[src/rtl/uart_tx_if.sv]
// Handshake and serial-output bundle for the 4-bit UART transmitter.
// The master side supplies nibbles; the slave side is the transmitter.
interface uart_tx_if;
  logic [3:0] tx_din;
  logic       tx_vin;
  logic       tx_rdy;
  logic       tx_dout;
  logic       tx_vout;
  logic       tx_busy;

  modport master (
    output tx_din,
    output tx_vin,
    input  tx_rdy,
    input  tx_dout,
    input  tx_vout,
    input  tx_busy
  );

  modport slave (
    input  tx_din,
    input  tx_vin,
    output tx_rdy,
    output tx_dout,
    output tx_vout,
    output tx_busy
  );
endinterface

[src/rtl/uart_tx.sv]
// Nibble serialiser: start, d0..d3 LSB first, stop, with a per-bit valid strobe.
// A one-entry holding register lets the next frame start right after the stop bit.
module uart_tx #(
  parameter int BIT_PERIOD = 1
) (
  input  logic      clk,
  input  logic      rst_n,
  uart_tx_if.slave  tx_if
);

  localparam int          DATA_BITS = 4;
  localparam logic [7:0]  PER_LAST  = 8'(BIT_PERIOD - 1);
  localparam logic [2:0]  BIT_LAST  = 3'(DATA_BITS - 1);

  typedef enum logic [1:0] {
    TX_IDLE  = 2'd0,
    TX_START = 2'd1,
    TX_DATA  = 2'd2,
    TX_STOP  = 2'd3
  } state_e;

  state_e      state_q, state_d;
  logic [7:0]  per_q, per_d;
  logic [2:0]  bit_q, bit_d;
  logic [3:0]  shift_q, shift_d;
  logic [3:0]  hold_data_q, hold_data_d;
  logic        hold_valid_q, hold_valid_d;
  logic        dout_q, dout_d;
  logic        vout_q, vout_d;
  logic        per_last;
  logic        accept;
  logic        direct;

  assign tx_if.tx_rdy  = ~hold_valid_q;
  assign tx_if.tx_busy = (state_q != TX_IDLE) || hold_valid_q;
  assign tx_if.tx_dout = dout_q;
  assign tx_if.tx_vout = vout_q;

  // Next-state, datapath and registered-output decode
  always_comb begin
    state_d      = state_q;
    per_d        = per_q;
    bit_d        = bit_q;
    shift_d      = shift_q;
    hold_data_d  = hold_data_q;
    hold_valid_d = hold_valid_q;

    per_last = (per_q == PER_LAST);
    accept   = tx_if.tx_vin && !hold_valid_q;
    direct   = accept && ((state_q == TX_IDLE) || ((state_q == TX_STOP) && per_last));

    case (state_q)
      TX_IDLE: begin
        if (direct) begin
          shift_d = tx_if.tx_din;
          per_d   = 8'd0;
          bit_d   = 3'd0;
          state_d = TX_START;
        end else begin
          per_d   = 8'd0;
        end
      end
      TX_START: begin
        if (per_last) begin
          per_d   = 8'd0;
          bit_d   = 3'd0;
          state_d = TX_DATA;
        end else begin
          per_d   = per_q + 8'd1;
        end
      end
      TX_DATA: begin
        if (per_last) begin
          per_d   = 8'd0;
          shift_d = {1'b0, shift_q[3:1]};
          if (bit_q == BIT_LAST) begin
            bit_d   = 3'd0;
            state_d = TX_STOP;
          end else begin
            bit_d   = bit_q + 3'd1;
          end
        end else begin
          per_d   = per_q + 8'd1;
        end
      end
      TX_STOP: begin
        if (per_last) begin
          per_d = 8'd0;
          // A held nibble has priority; a direct accept is only possible when the holder is empty
          if (hold_valid_q) begin
            shift_d      = hold_data_q;
            hold_valid_d = 1'b0;
            state_d      = TX_START;
          end else if (direct) begin
            shift_d      = tx_if.tx_din;
            state_d      = TX_START;
          end else begin
            state_d      = TX_IDLE;
          end
        end else begin
          per_d = per_q + 8'd1;
        end
      end
      default: begin
        state_d = TX_IDLE;
        per_d   = 8'd0;
        bit_d   = 3'd0;
      end
    endcase

    if (accept && !direct) begin
      hold_data_d  = tx_if.tx_din;
      hold_valid_d = 1'b1;
    end else begin
      hold_data_d  = hold_data_d;
    end

    case (state_d)
      TX_START: dout_d = 1'b0;
      TX_DATA:  dout_d = shift_d[0];
      default:  dout_d = 1'b1;
    endcase
    vout_d = (state_d != TX_IDLE) && (per_d == 8'd0);
  end

  // State, counters, storage and output registers with synchronous reset
  always_ff @(posedge clk) begin
    if (!rst_n) begin
      state_q      <= TX_IDLE;
      per_q        <= 8'd0;
      bit_q        <= 3'd0;
      shift_q      <= 4'd0;
      hold_data_q  <= 4'd0;
      hold_valid_q <= 1'b0;
      dout_q       <= 1'b1;
      vout_q       <= 1'b0;
    end else begin
      state_q      <= state_d;
      per_q        <= per_d;
      bit_q        <= bit_d;
      shift_q      <= shift_d;
      hold_data_q  <= hold_data_d;
      hold_valid_q <= hold_valid_d;
      dout_q       <= dout_d;
      vout_q       <= vout_d;
    end
  end

endmodule

[src/flat_wrapper.sv]
// flat-port wrapper written by rule: the top's interface ports become plain ports
module uart_tx_flat 
#(
  parameter int BIT_PERIOD = 1
)
  (clk, rst_n, tx_if_tx_din, tx_if_tx_vin, tx_if_tx_rdy, tx_if_tx_dout, tx_if_tx_vout, tx_if_tx_busy);
  uart_tx_if tx_if_i ();
  input  logic clk;
  input  logic rst_n;
  input wire logic [$bits(tx_if_i.tx_din)-1:0] tx_if_tx_din;
  input wire logic [$bits(tx_if_i.tx_vin)-1:0] tx_if_tx_vin;
  output wire logic [$bits(tx_if_i.tx_rdy)-1:0] tx_if_tx_rdy;
  output wire logic [$bits(tx_if_i.tx_dout)-1:0] tx_if_tx_dout;
  output wire logic [$bits(tx_if_i.tx_vout)-1:0] tx_if_tx_vout;
  output wire logic [$bits(tx_if_i.tx_busy)-1:0] tx_if_tx_busy;
  assign tx_if_i.tx_din = tx_if_tx_din;
  assign tx_if_i.tx_vin = tx_if_tx_vin;
  assign tx_if_tx_rdy = tx_if_i.tx_rdy;
  assign tx_if_tx_dout = tx_if_i.tx_dout;
  assign tx_if_tx_vout = tx_if_i.tx_vout;
  assign tx_if_tx_busy = tx_if_i.tx_busy;
  uart_tx #(.BIT_PERIOD(BIT_PERIOD)) u_core (.clk(clk), .rst_n(rst_n), .tx_if(tx_if_i));
endmodule
[config.mk]
export PLATFORM = ihp-sg13g2
export DESIGN_NAME = uart_tx_flat
export DESIGN_NICKNAME = d
export VERILOG_FILES = /design/src/rtl/uart_tx_if.sv /design/src/rtl/uart_tx.sv /design/src/flat_wrapper.sv
export SDC_FILE = /design/constraint.sdc
export NUM_CORES = 1
export LEC_CHECK = 0
export BUFFER_PORTS_ARGS = -buffer_cell sg13g2_buf_2
export CELL_PAD_IN_SITES_DETAIL_PLACEMENT = 0
export CELL_PAD_IN_SITES_GLOBAL_PLACEMENT = 1
export CORE_ASPECT_RATIO = 1.2
export CORE_MARGIN = 22
export CORE_UTILIZATION = 35
export CTS_CLUSTER_SIZE = 6
export DETAILED_ROUTE_END_ITERATION = 10
export PLACE_DENSITY = 0.59
export RECOVER_POWER = 25
export SLEW_MARGIN = 20
export SYNTH_ARGS = -nofsm -noshare
export SYNTH_HDL_FRONTEND = slang
export SYNTH_SLANG_ARGS = --single-unit
[constraint.sdc]
create_clock -name clk -period 4.62 [get_ports clk]
set_clock_uncertainty 0.2 [all_clocks]
set_input_delay 0.693 -clock clk [delete_from_list [all_inputs] [get_ports clk]]
set_output_delay 0.693 -clock clk [all_outputs]
set_load 0.02 [all_outputs]
---- Word-level counts from Yosys, hierarchy flattened ----
Index checks and enable logic that the tools add are counted.
word-level totals
  bits in registers ....................... 24
  input bits .............................. 7
  output and inout bits ................... 4
operators by class
  add/sub/neg operators ................... 2
  equality and inequality tests ........... 10
  mux-type cells .......................... 24
  bitwise logic cells ..................... 1
  reduce and logical (&&, ||, !) cells .... 22
operators by type and width
  cell                 number
  $logic_not 8->1      2
  $mux 4               4
  $pmux 8 s2           1
  $mux 2               6
  $mux 3               4
  $pmux 4 s3           1
  $pmux 3 s3           1
  $add 8x1->8 const B  1
  $mux 8               1
  $ne 2x1->1 const B   4
  $pmux 2 s4           1
  $reduce_bool 2->1    4
  $eq 2x2->1 const B   3
  $reduce_bool 3->1    2
  $logic_and 1x1->1    5
  $eq 2x1->1 const B   2
  $mux 1               4
  $reduce_and 4->1     1
  $add 3x1->3 const B  1
  $eq 3x2->1 const B   1
  $reduce_and 3->1     1
  $reduce_or 3->1      1
  $logic_not 1->1      2
  $logic_not 2->1      1
  4 further kinds      5

---- Longest topological paths before layout ----
Gate-level depths: netlist (run 1).
  depth after elaboration ................. 10
  mapped depth ............................ 7
  mapped depth without buffers ............ 5

---- Worst setup path before layout (run 1) ----
Ideal clock, no wire load.
  path kind ............................... register -> register
  from .................................... register u_core.per_q[0]
  to ...................................... register u_core.hold_data_q[0]
  library setup time ...................... 0.117 ns
  arrival time ............................ 1.211 ns
  required time ........................... 4.303 ns
  slack ................................... 3.092 ns
  cell stages (with the launch flop) ...... 7
  path buffers ............................ 1
  period minus slack after synthesis ...... 1.528 ns
  cell sequence ........................... dfrbpq_1 > nor4_2 > nand3_1 > buf_4 > o21ai_1 > mux2_1 > and2_1
between the ends
  cells in the longest elaborated chain, start to end .. 6
ends and longest elaborated chain
  item                      line            source
  start: declaration        uart_tx.sv:23   logic [7:0] per_q, per_d;
  start signal: assignment  uart_tx.sv:139  per_q <= per_d;
  $logic_not 8->1           uart_tx.sv:48   per_last = (per_q == PER_LAST);
  $logic_and 1x1->1         uart_tx.sv:50   direct = accept && ((state_q == TX_IDLE) || ((state_q == TX_STOP) && per_last));
  $logic_or 1x1->1          uart_tx.sv:50
  $logic_and 1x1->1         uart_tx.sv:50
  $logic_not 1->1           uart_tx.sv:111  if (accept && !direct) begin
  $logic_and 1x1->1         uart_tx.sv:111
  end signal: assignment    uart_tx.sv:142  hold_data_q <= hold_data_d;
  end: declaration          uart_tx.sv:26   logic [3:0] hold_data_q, hold_data_d;
Every way passes these cells.
A chain may end at the register's enable or synchronous reset.

---- Worst setup path in the final report (run 1) ----
  from .................................... register u_core.state_q[1]
  to ...................................... output port tx_if_tx_busy
between the ends
  cells in the longest elaborated chain, start to end .. 2
ends and longest elaborated chain
  item                      line                source
  start: declaration        uart_tx.sv:22       state_e state_q, state_d;
  start signal: assignment  uart_tx.sv:138      state_q <= state_d;
  $reduce_bool 2->1         uart_tx.sv:35       assign tx_if.tx_busy = (state_q != TX_IDLE) || hold_valid_q;
  $logic_or 1x1->1          uart_tx.sv:35
  end: declaration          flat_wrapper.sv:15  output wire logic [$bits(tx_if_i.tx_busy)-1:0] tx_if_tx_busy;
Every way passes these cells.

==> run metrics, run 1 <==
placed cell area=2830 um2; slew at the pin closest to its max-slew limit=0.360 ns; CP Launch Type=register; slowest stage delay, CP=0.26 ns; FF/Latch Area=1180 um2; core box area=7100 um2; post-cts resize count=0; synth warn=1; CTS tree=done; main flop type after synthesis=dfrbpq_1; syn_area_per_cell=15.3 um2; switching power total=0.0955 mW; Rel. slew slack=85.7%; Die Height=138 um; Worst EP required=3.73 ns; minimum clock period=1.80 ns; Multi-input gate area=1270 um2; P_leak=269 nW; Detailed Route WL=4870 um; Yosys cell types=28; CP max-delay cell=dfrbpq_1; Cell Area, Synth=2600 um2; Die Width=123 um; Crit path arrival time=0.90 ns; CP max FO=8; clock network power share=18.3%; H-tree Lvls=2; WL/cell=23.5 um; CP Capture Type=output pin; RSZ-0062 raised after global routing=false; detailed router's first-iteration violation count=65; tap cells=0; Post-DRT Antenna Nets=0; Clock Tree Root=buf_4; kind of critical path=register to output pin; CTS max path bufs=2; CTS clock-pin slew for the worst setup and hold paths=0.05 ns; family with the most delay on the worst path=simple AND/OR/NAND/NOR gates; setup_tns=0 ns; Pre-antenna DRT Iters=4; Boundary Pins=11; P&R area growth vs syn=11.6%; worst hold path class=register to register; die area=17000 um2; Int Power=0.364 mW; most frequent cells in the layout=24 x dfrbpq_1, 24 x tiehi, 18 x o21ai_1; initial antenna violation count=0; PortBufs=10; part of the power in registers=66.2%; DRC violations left=0; nets=216; Num CTS Buffers=5; cts hold-fix bufs=0; num rows=24; max-fanout violation count=0; Post-Synthesis Cells=170; vias in the first global route=1232; final slew viol count=0; share of layout cells above drive strength 1=9.66%; Initial Util=36.6%; outcome=complete, no violations; final period utilization=38.9%; Final setup viols=0; max_cap viols=0; final hold violations=0; Avg Vias per Cell=5.99; post-synthesis register bit count=24; crit path cell chain=nor2_1 > nand2_1 > buf_2; first-pass GRT wire length=7860 um; CP Buf/Inv Count=1; GPL Wtd Cong=0.468; Net Sw Frac=20.8%; GR Util All Layers=4.09%; Sink Count=24; worst vdd ir=0.000883 V; filler cell count=463; GR Overflow Total=0; # diodes=0; pin count of the biggest net entering global routing=9; Final Cell Area=2900 um2; later-pin clock latency in the skew report=0.19 ns; sequential fraction of the synthesis area=45.3%; postcts setup bufs=0; DR vias=1239; Overall Power=0.460 mW; hpwl dp=3860 um; Power per Cell Area=159 nW/um2; Gate power share=15.5%; f_max=557 MHz
-- power groups by stage --
stage                     combinational (mW)  sequential [mW]  clock (mW)
after floorplan                       0.0535            0.306           0
after global placement                0.0711            0.308           0
after detailed placement              0.0712            0.308           0
after CTS                             0.0716            0.304      0.0886
final                                 0.0713            0.304      0.0840
after global routing                  0.0793            0.306      0.0945
-- registers in the layout, summed over array words and instances (netlist names) --
register              flops
u_core.hold_data_q        4
u_core.bit_q              3
u_core.tx_if.tx_dout      1
u_core.per_q              8
u_core.tx_if.tx_vout      1
u_core.hold_valid_q       1
u_core.state_q            2
u_core.shift_q            4
-- logic make-up (layout without fill, tap and decap cells) --
family	Yosys count	count (layout)	share of synthesized area [%]
AND/OR/NAND/NOR	69	69	24.2
AO/OA/AOI/OAI	44	44	16.9
flip-flops	24	24	45.3
buffers and inverters	19	33	5.45
XOR/XNOR	8	8	4.47
multiplexers	5	5	3.49
other	1	24	0.279
-- worst reg2reg max path, delay by kind of cell (launching register included) --
family             cells  stage delay (ns)
AOI/OAI and AO/OA      1             0.37
and+or+nand+nor        3             0.59
muxes                  1             0.23
DFF                    1             0.23
-- metrics by stage --
step | hold WS, ns | setup slack [ns] | util [%] | instances
floorplan | 0.0596 | 3.09 | - | 193
global placement | 0.0741 | 2.83 | 39.8 | 202
detailed placement | 0.0759 | 2.83 | 39.8 | 202
CTS | 0.0922 | 2.80 | 40.8 | 207
global route | 0.102 | 2.73 | 40.8 | 207
finish | 0.0876 | 2.82 | 40.8 | 207
-- cells in the mapped netlist (all sizes together) (4+ instances only) --
| cell type | count | area share (%) |
|---|---|---|
| nand2 | 13 | 3.6 |
| nor3 | 7 | 2.4 |
| nor2 | 16 | 4.5 |
| dfrbpq | 24 | 45 |
| nand3 | 12 | 4.2 |
| o21ai | 18 | 6.3 |
| inv | 11 | 2.4 |
| mux2 | 5 | 3.5 |
| a21oi | 15 | 5.2 |
| buf | 8 | 3.1 |
| xnor2 | 4 | 2.2 |
| and2 | 7 | 2.4 |
| xor2 | 4 | 2.2 |
| a21o | 5 | 2.4 |
-- final timing paths --
check / endpoint / slack [ns] / from / depth (start not counted)
worst max-delay path: tx_if_tx_busy / 2.82 / u_core.state_q[1]$_SDFF_PN0_ / 3
worst min-delay path: u_core.bit_q[2]$_SDFFE_PN0P_ / 0.09 / u_core.bit_q[2]$_SDFFE_PN0P_ / 1
worst max register to register: u_core.hold_data_q[1]$_SDFFE_PN0P_ / 2.89 / u_core.per_q[0]$_SDFF_PN0_ / 5
worst min register to register: u_core.bit_q[2]$_SDFFE_PN0P_ / 0.09 / u_core.bit_q[2]$_SDFFE_PN0P_ / 1
-- layout make-up --
class	count	share of cell area [%]
clock buffers	5	2.50
multi-input cells	126	43.9
repair buffers	17	4.88
flip-flops and latches	24	40.6
inverters	11	2.13
tie cells	24	6.01
-- routing by layer --
metal / GRT usage, % / share of wire [%] / routed length, um
Metal2: 11.6 / 60 / 2940
Metal3: 5.52 / 37 / 1780
Metal4: 0.0829 / 3.0 / 144
Metal5: 0 / 0 / 0
Power figures use the tool's default switching activity.
==> run 2: changes to the inputs <==
Settings changed: ABC_AREA set to 1, PLACE_DENSITY 0.59 to 0.63.
Clock period 4.62 ns to 1.6 ns, I/O delays scaled along.
==> run 2 against run 1 <==
  * Die area is 6.0% lower
  * First-iteration DRC count is 26% lower
  * Total power grew to 2.8 times the previous value
  * Area after synthesis is 9.0% lower
  * Final cell count is 2.4% higher
  * Hold slack worse by 0.058 ns
  * Clock power grew to 3.0 times the previous value
  * Sequential share of layout area is 2.6 points higher
  * Sequential power grew to 2.9 times the previous value
==> run metrics, run 2 <==
CTS max path bufs=2 (unchanged); top cells by area, synth=dfrbpq_1 50%, a21oi_1 8.1%, nor2_1 7.4%; Yosys top cell area share=49.7% (+4.5 points); CP max FO=5 (-3); outcome=complete, no violations; most frequent cell on the critical path=nand2_1; die area=16000 um2 (-6.0%); Initial Util=36.3% (-0.29 points); Yosys cell types=22 (-21%); RSZ-0062 raised after global routing=false; worst vdd ir=0.00323 V (+270%); Power per Cell Area=473 nW/um2 (+200%); P&R area growth vs syn=15.3%; Clock Tree Root=buf_4; Crit path arrival time=1.34 ns (+0.44 ns); Die Width=119 um (-3.0%); final core occ=41.9% (+1.0 points); vias in the first global route=1140 (-7.5%); Worst R2R Setup Slack=0.14 ns (-2.75 ns); minimum clock period=1.46 ns; FF-to-FF Start=u_core.per_q[0]$_SDFF_PN0_; biggest regs=u_core.per_q: 8 flops, u_core.hold_data_q: 4 flops, u_core.shift_q: 4 flops; synth cell count leaders=24 x dfrbpq_1, 24 x nor2_1, 22 x nand2_1; H-tree Lvls=2 (unchanged); Rel. slew slack=92.4% (+6.7 points); Final setup viols=0 (unchanged); f_max=687 MHz; worst hold path class=primary input to register; commonest non-fill, non-tap cell in the layout=nor2_1; synth warn=1 (unchanged); hpwl dp=3350 um (-13%); Avg Vias per Cell=5.47 (-8.6%); main flop type after synthesis=dfrbpq_1; Post-Synthesis Cells=169 (-0.59%); detailed router's first-iteration violation count=48 (-26%); CP Launch Type=register; tap cells=0 (unchanged); cts hold-fix bufs=0 (unchanged); kind of critical path=register to register; Num CTS Buffers=5 (unchanged); family with the most delay on the worst path=simple AND/OR/NAND/NOR gates; WL/cell=20.0 um (-15%); max-fanout violation count=0 (unchanged); core box area=6510 um2 (-8.3%); crit path cell chain=nor2_2 > nand2_1 > nor2_2 > nand2_2 > nand2_2 > nand2_2 > nand2_2 > nand3_1 > nand2_1 > nand2_1 > nand2_1 > nand2_1 > nand2_1 > nand2_1; post-synthesis register bit count=24 (unchanged); Cell Area, Synth=2360 um2 (-9.0%); Pre-antenna DRT Iters=4 (unchanged); setup_tns=0 ns (unchanged); Sink Count=24 (unchanged); slew at the pin closest to its max-slew limit=0.192 ns (-0.168 ns); sequential fraction of the synthesis area=49.7% (+4.5 points); Detailed Route WL=4230 um (-13%); Synth area leader=dfrbpq_1; Largest register FFs=8 (unchanged); # diodes=0 (unchanged); CP Capture Type=register; Worst EP required=1.48 ns (-2.25 ns); most frequent cells in the layout=25 x nor2_1, 24 x dfrbpq_1, 24 x tiehi; Hold Path Depth=3 (+2); GPL Wtd Cong=0.460 (-1.7%); slowest stage delay, CP=0.21 ns (-0.05 ns); Die Height=134 um (-3.1%); CTS tree=done; GR Util All Layers=4.00% (-0.096 points); CTS clock-pin slew for the worst setup and hold paths=0.05 ns (about the same); Hold Path End=u_core.bit_q[0]$_SDFFE_PN0P_; P_leak=239 nW (-11%); pin count of the biggest net entering global routing=9 (unchanged); later-pin clock latency in the skew report=0.20 ns (about the same); final hold violations=0 (unchanged); worst reg2reg path endpoint=u_core.tx_if.tx_dout$_SDFF_PN1_; Top reg by flops=u_core.per_q; Boundary Pins=11 (unchanged); CP max-delay cell=dfrbpq_1; max_cap viols=0 (unchanged); Reg2Reg Depth=14 (+9); CP Buf/Inv Count=0 (-1); initial antenna violation count=0 (unchanged); num rows=23 (-4.2%); nets=221 (+2.3%); first-pass GRT wire length=6900 um (-12%); Post-DRT Antenna Nets=0 (unchanged); GR Overflow Total=0 (unchanged); hold_sp=rst_n; DRC violations left=0 (unchanged); DR vias=1160 (-6.4%); final slew viol count=0 (unchanged); syn_area_per_cell=14.0 um2 (-8.5%); PortBufs=10 (unchanged); final period utilization=91.0%; share of layout cells above drive strength 1=12.3% (+2.6 points)
[run 2: how the worst max path moves through the flow]
stage / end / depth (start not counted) / from
floorplan: u_core.tx_if.tx_dout$_SDFF_PN1_ / 11 / u_core.hold_valid_q$_SDFFE_PN0P_
global placement: u_core.tx_if.tx_dout$_SDFF_PN1_ / 14 / u_core.per_q[0]$_SDFF_PN0_
detailed placement: u_core.tx_if.tx_dout$_SDFF_PN1_ / 14 / u_core.per_q[0]$_SDFF_PN0_
CTS: u_core.tx_if.tx_dout$_SDFF_PN1_ / 14 / u_core.per_q[0]$_SDFF_PN0_
global route: u_core.tx_if.tx_vout$_SDFF_PN0_ / 10 / u_core.per_q[0]$_SDFF_PN0_
finish: u_core.tx_if.tx_dout$_SDFF_PN1_ / 14 / u_core.per_q[0]$_SDFF_PN0_
[run 2: cell families (layout without fill, tap and decap cells)]
group           count (synthesis)  in the layout  synth area share [%]
other cells                     1             24                 0.307
buf+inv                        25             45                  6.06
flops                          24             24                  49.7
compound gates                 42             42                  16.6
simple gates                   77             77                  27.3
[run 2: worst reg2reg max path: cells and delay by family, from the launching register on]
kind          cells  stage delay, ns
flops             1            0.21
simple gates     14            0.94
[run 2: layer usage]
layer / up-vias / global-route usage [%] / routed length, um
Metal5: - / 0 / 0
Metal1: 630 / - / -
Metal2: 522 / 11.2 / 2660
Metal4: 0 / 0 / 20
Metal3: 8 / 5.51 / 1550
[run 2: layout make-up]
cell class	count	area [um2]
inverter	22	122
clock buffer	5	72.6
sequential	24	1180
multi-input combinational	119	1030
timing repair buffer	18	147
tie	24	174
fill	443	3780
[run 2: where the power goes]
part           switching (mW)  internal (mW)
registers              0.0170          0.860
logic                   0.109         0.0550
clock network           0.133          0.115
[run 2: repair_timing]
item | CTS | global route
setup buffers | 0 | 2
endpoints found under the setup margin | 0 | 1
resized for setup | 0 | 0
[run 2: stage by stage]
stage | power [mW] | cells | hold WS [ns] | instance area (um2) | setup slack, ns
2_1_floorplan | 0.997 | 192 | 0.0537 | 2530 | 0.301
3_3_place_gp | 1.05 | 205 | 0.0694 | 2650 | 0.125
3_5_place_dp | 1.06 | 205 | 0.0701 | 2650 | 0.127
4_1_cts | 1.30 | 210 | 0.0283 | 2720 | 0.105
5_1_grt | 1.35 | 212 | 0.0391 | 2730 | 0.000915
6_report | 1.29 | 212 | 0.0293 | 2730 | 0.144
==> run 3: changes to the inputs <==
Settings changed: CELL_PAD_IN_SITES_GLOBAL_PLACEMENT 1 to 2, PLACE_DENSITY 0.63 to 0.72, SKIP_CTS_REPAIR_TIMING set to 1.
Clock period 1.6 ns to 1.84 ns, I/O delays scaled along.
==> run 3 against run 2 <==
  * Setup slack improved by 0.18 ns
  * Critical path depth fell by 3
  * Clock-buffer cell count did not move
  * Via count fell by 1.5%
  * Largest power group unchanged
==> run metrics, run 3 (synthesis results as in run 2) <==
Hold Path End=u_core.per_q[4]$_SDFF_PN0_; Die Width=119 um (unchanged); Metal3 WL=1540 um (-0.52%); CTS clock-pin slew for the worst setup and hold paths=0.05 ns (about the same); Metal2 WL=2710 um (+1.8%); Die Height=134 um (unchanged); DRC violations left=0 (unchanged); initial antenna violation count=0 (unchanged); detailed router's first-iteration violation count=39 (-19%); Crit path arrival time=1.40 ns (+0.06 ns); GR Util All Layers=4.17% (+0.18 points); CP Launch Type=register; Worst EP required=1.72 ns (+0.24 ns); Largest register FFs=8 (unchanged); Detailed Route WL=4340 um (+2.6%); placed cell area=2630 um2 (-0.62%); tap cells=0 (unchanged); vias in the first global route=1181 (+3.6%); core box area=6510 um2 (unchanged); Initial Util=36.3% (unchanged); final period utilization=82.3% (-8.7 points); minimum clock period=1.51 ns (+0.0579 ns); post-placement setup slack=0.345 ns (+0.218 ns); commonest non-fill, non-tap cell in the layout=nor2_1; CP Capture Type=register; Hold Path Depth=2 (-1); # diodes=0 (unchanged); Avg Vias per Cell=5.50 (+0.43%); GR Overflow Total=0 (unchanged); Num CTS Buffers=5 (unchanged); CTS max path bufs=2 (unchanged); Power per Cell Area=415 nW/um2 (-12%); Clock Tree Root=buf_4; Rel. slew slack=90.8% (-1.6 points); PortBufs=10 (unchanged); Metal4 WL post-DR=91 um (+360%); Setup WS post-layout=0.326 ns (+0.182 ns); num rows=23 (unchanged); kind of critical path=register to register; FF-to-FF Start=u_core.hold_valid_q$_SDFFE_PN0P_; setup_tns=0 ns (unchanged); Overall Power=1.12 mW (-13%); first-pass GRT wire length=7190 um (+4.3%); filler cell count=438 (-1.1%); WL/cell=20.9 um (+4.6%); worst hold path class=primary input to register; Pre-antenna DRT Iters=4 (unchanged); worst reg2reg path endpoint=u_core.tx_if.tx_dout$_SDFF_PN1_; P&R area growth vs syn=13.8%; later-pin clock latency in the skew report=0.19 ns (about the same); nets=217 (-1.8%); max_cap viols=0 (unchanged); die area=16000 um2 (unchanged); share of layout cells above drive strength 1=11.5% (-0.73 points); DR vias=1143 (-1.5%); Worst R2R Setup Slack=0.33 ns (+0.18 ns); final core occ=41.3% (-0.53 points); P_leak=242 nW (+1.6%); worst-case hold slack=0.0744 ns (+0.0451 ns); final slew viol count=0 (unchanged); GPL Wtd Cong=0.470 (+2.2%); Sink Count=24 (unchanged); pin count of the biggest net entering global routing=9 (unchanged); hold_sp=rst_n; Final setup viols=0 (unchanged); CTS tree=done; outcome=complete, no violations; RSZ-0062 raised after global routing=false; most frequent cells in the layout=26 x nor2_1, 24 x dfrbpq_1, 24 x tiehi; slew at the pin closest to its max-slew limit=0.232 ns (+0.0401 ns); Top reg by flops=u_core.per_q; final hold violations=0 (unchanged); H-tree Lvls=2 (unchanged); CP max FO=6 (+1); worst vdd ir=0.00192 V (-40%); max-fanout violation count=0 (unchanged); final non-filler cell total=208 (-1.9%); Final Cell Area=2690 um2 (-1.3%); placed cell count=203 (-0.98%); f_max=661 MHz (-3.8%); biggest regs=u_core.per_q: 8 flops, u_core.hold_data_q: 4 flops, u_core.shift_q: 4 flops; Post-DRT Antenna Nets=0 (unchanged); Reg2Reg Depth=11 (-3); Boundary Pins=11 (unchanged); hpwl dp=3470 um (+3.6%)
-- run 3: changes by cell type in the layout (fill, tap and decap cells not counted) --
cell,previous run,this run
buf_2,9,8
nor2_1,25,26
nor2_2,6,5
buf_1,9,6
-- run 3: area by class of cell --
cell class	instances	area [um2]	area share (%)
tie	24	174	6.47
multi-input combinational	119	1030	38.3
sequential	24	1180	43.7
clock buffer	5	72.6	2.70
timing repair buffer	14	116	4.32
inverter	22	122	4.52
-- run 3: critical path, cell delays in order (launching register included) --
cell and delay [ns]:
dfrbpq_1 0.24, inv_1 0.12, nand2_1 0.07, inv_1 0.11, nand2_2 0.10, inv_2 0.05
o21ai_1 0.14, nand2_1 0.10, nor2_1 0.09, inv_1 0.05, a21oi_1 0.07, nand2_1 0.06
-- run 3: layer usage --
metal / part of all wire, % / global-route usage [%]
Metal5: 0 / 0
Metal4: 2.1 / 0
Metal3: 36 / 5.54
Metal2: 62 / 12.0
-- run 3: how the worst max path moves through the flow --
| stage | startpoint | end | slack (ns) | cells past startpoint |
|---|---|---|---|---|
| global route | u_core.state_q[0]$_SDFF_PN0_ | u_core.tx_if.tx_vout$_SDFF_PN0_ | 0.18 | 8 |
| floorplan | u_core.hold_valid_q$_SDFFE_PN0P_ | u_core.tx_if.tx_dout$_SDFF_PN1_ | 0.54 | 11 |
| detailed placement | u_core.hold_valid_q$_SDFFE_PN0P_ | u_core.tx_if.tx_dout$_SDFF_PN1_ | 0.35 | 11 |
| finish | u_core.hold_valid_q$_SDFFE_PN0P_ | u_core.tx_if.tx_dout$_SDFF_PN1_ | 0.33 | 11 |
| CTS | u_core.hold_valid_q$_SDFFE_PN0P_ | u_core.tx_if.tx_dout$_SDFF_PN1_ | 0.32 | 11 |
| global placement | u_core.hold_valid_q$_SDFFE_PN0P_ | u_core.tx_if.tx_dout$_SDFF_PN1_ | 0.34 | 11 |
-- run 3: power breakdown --
group / internal, mW / switching, mW
Clock: 0.100 / 0.114
Sequential: 0.748 / 0.0142
Combinational: 0.0456 / 0.0950
Total: 0.894 / 0.223
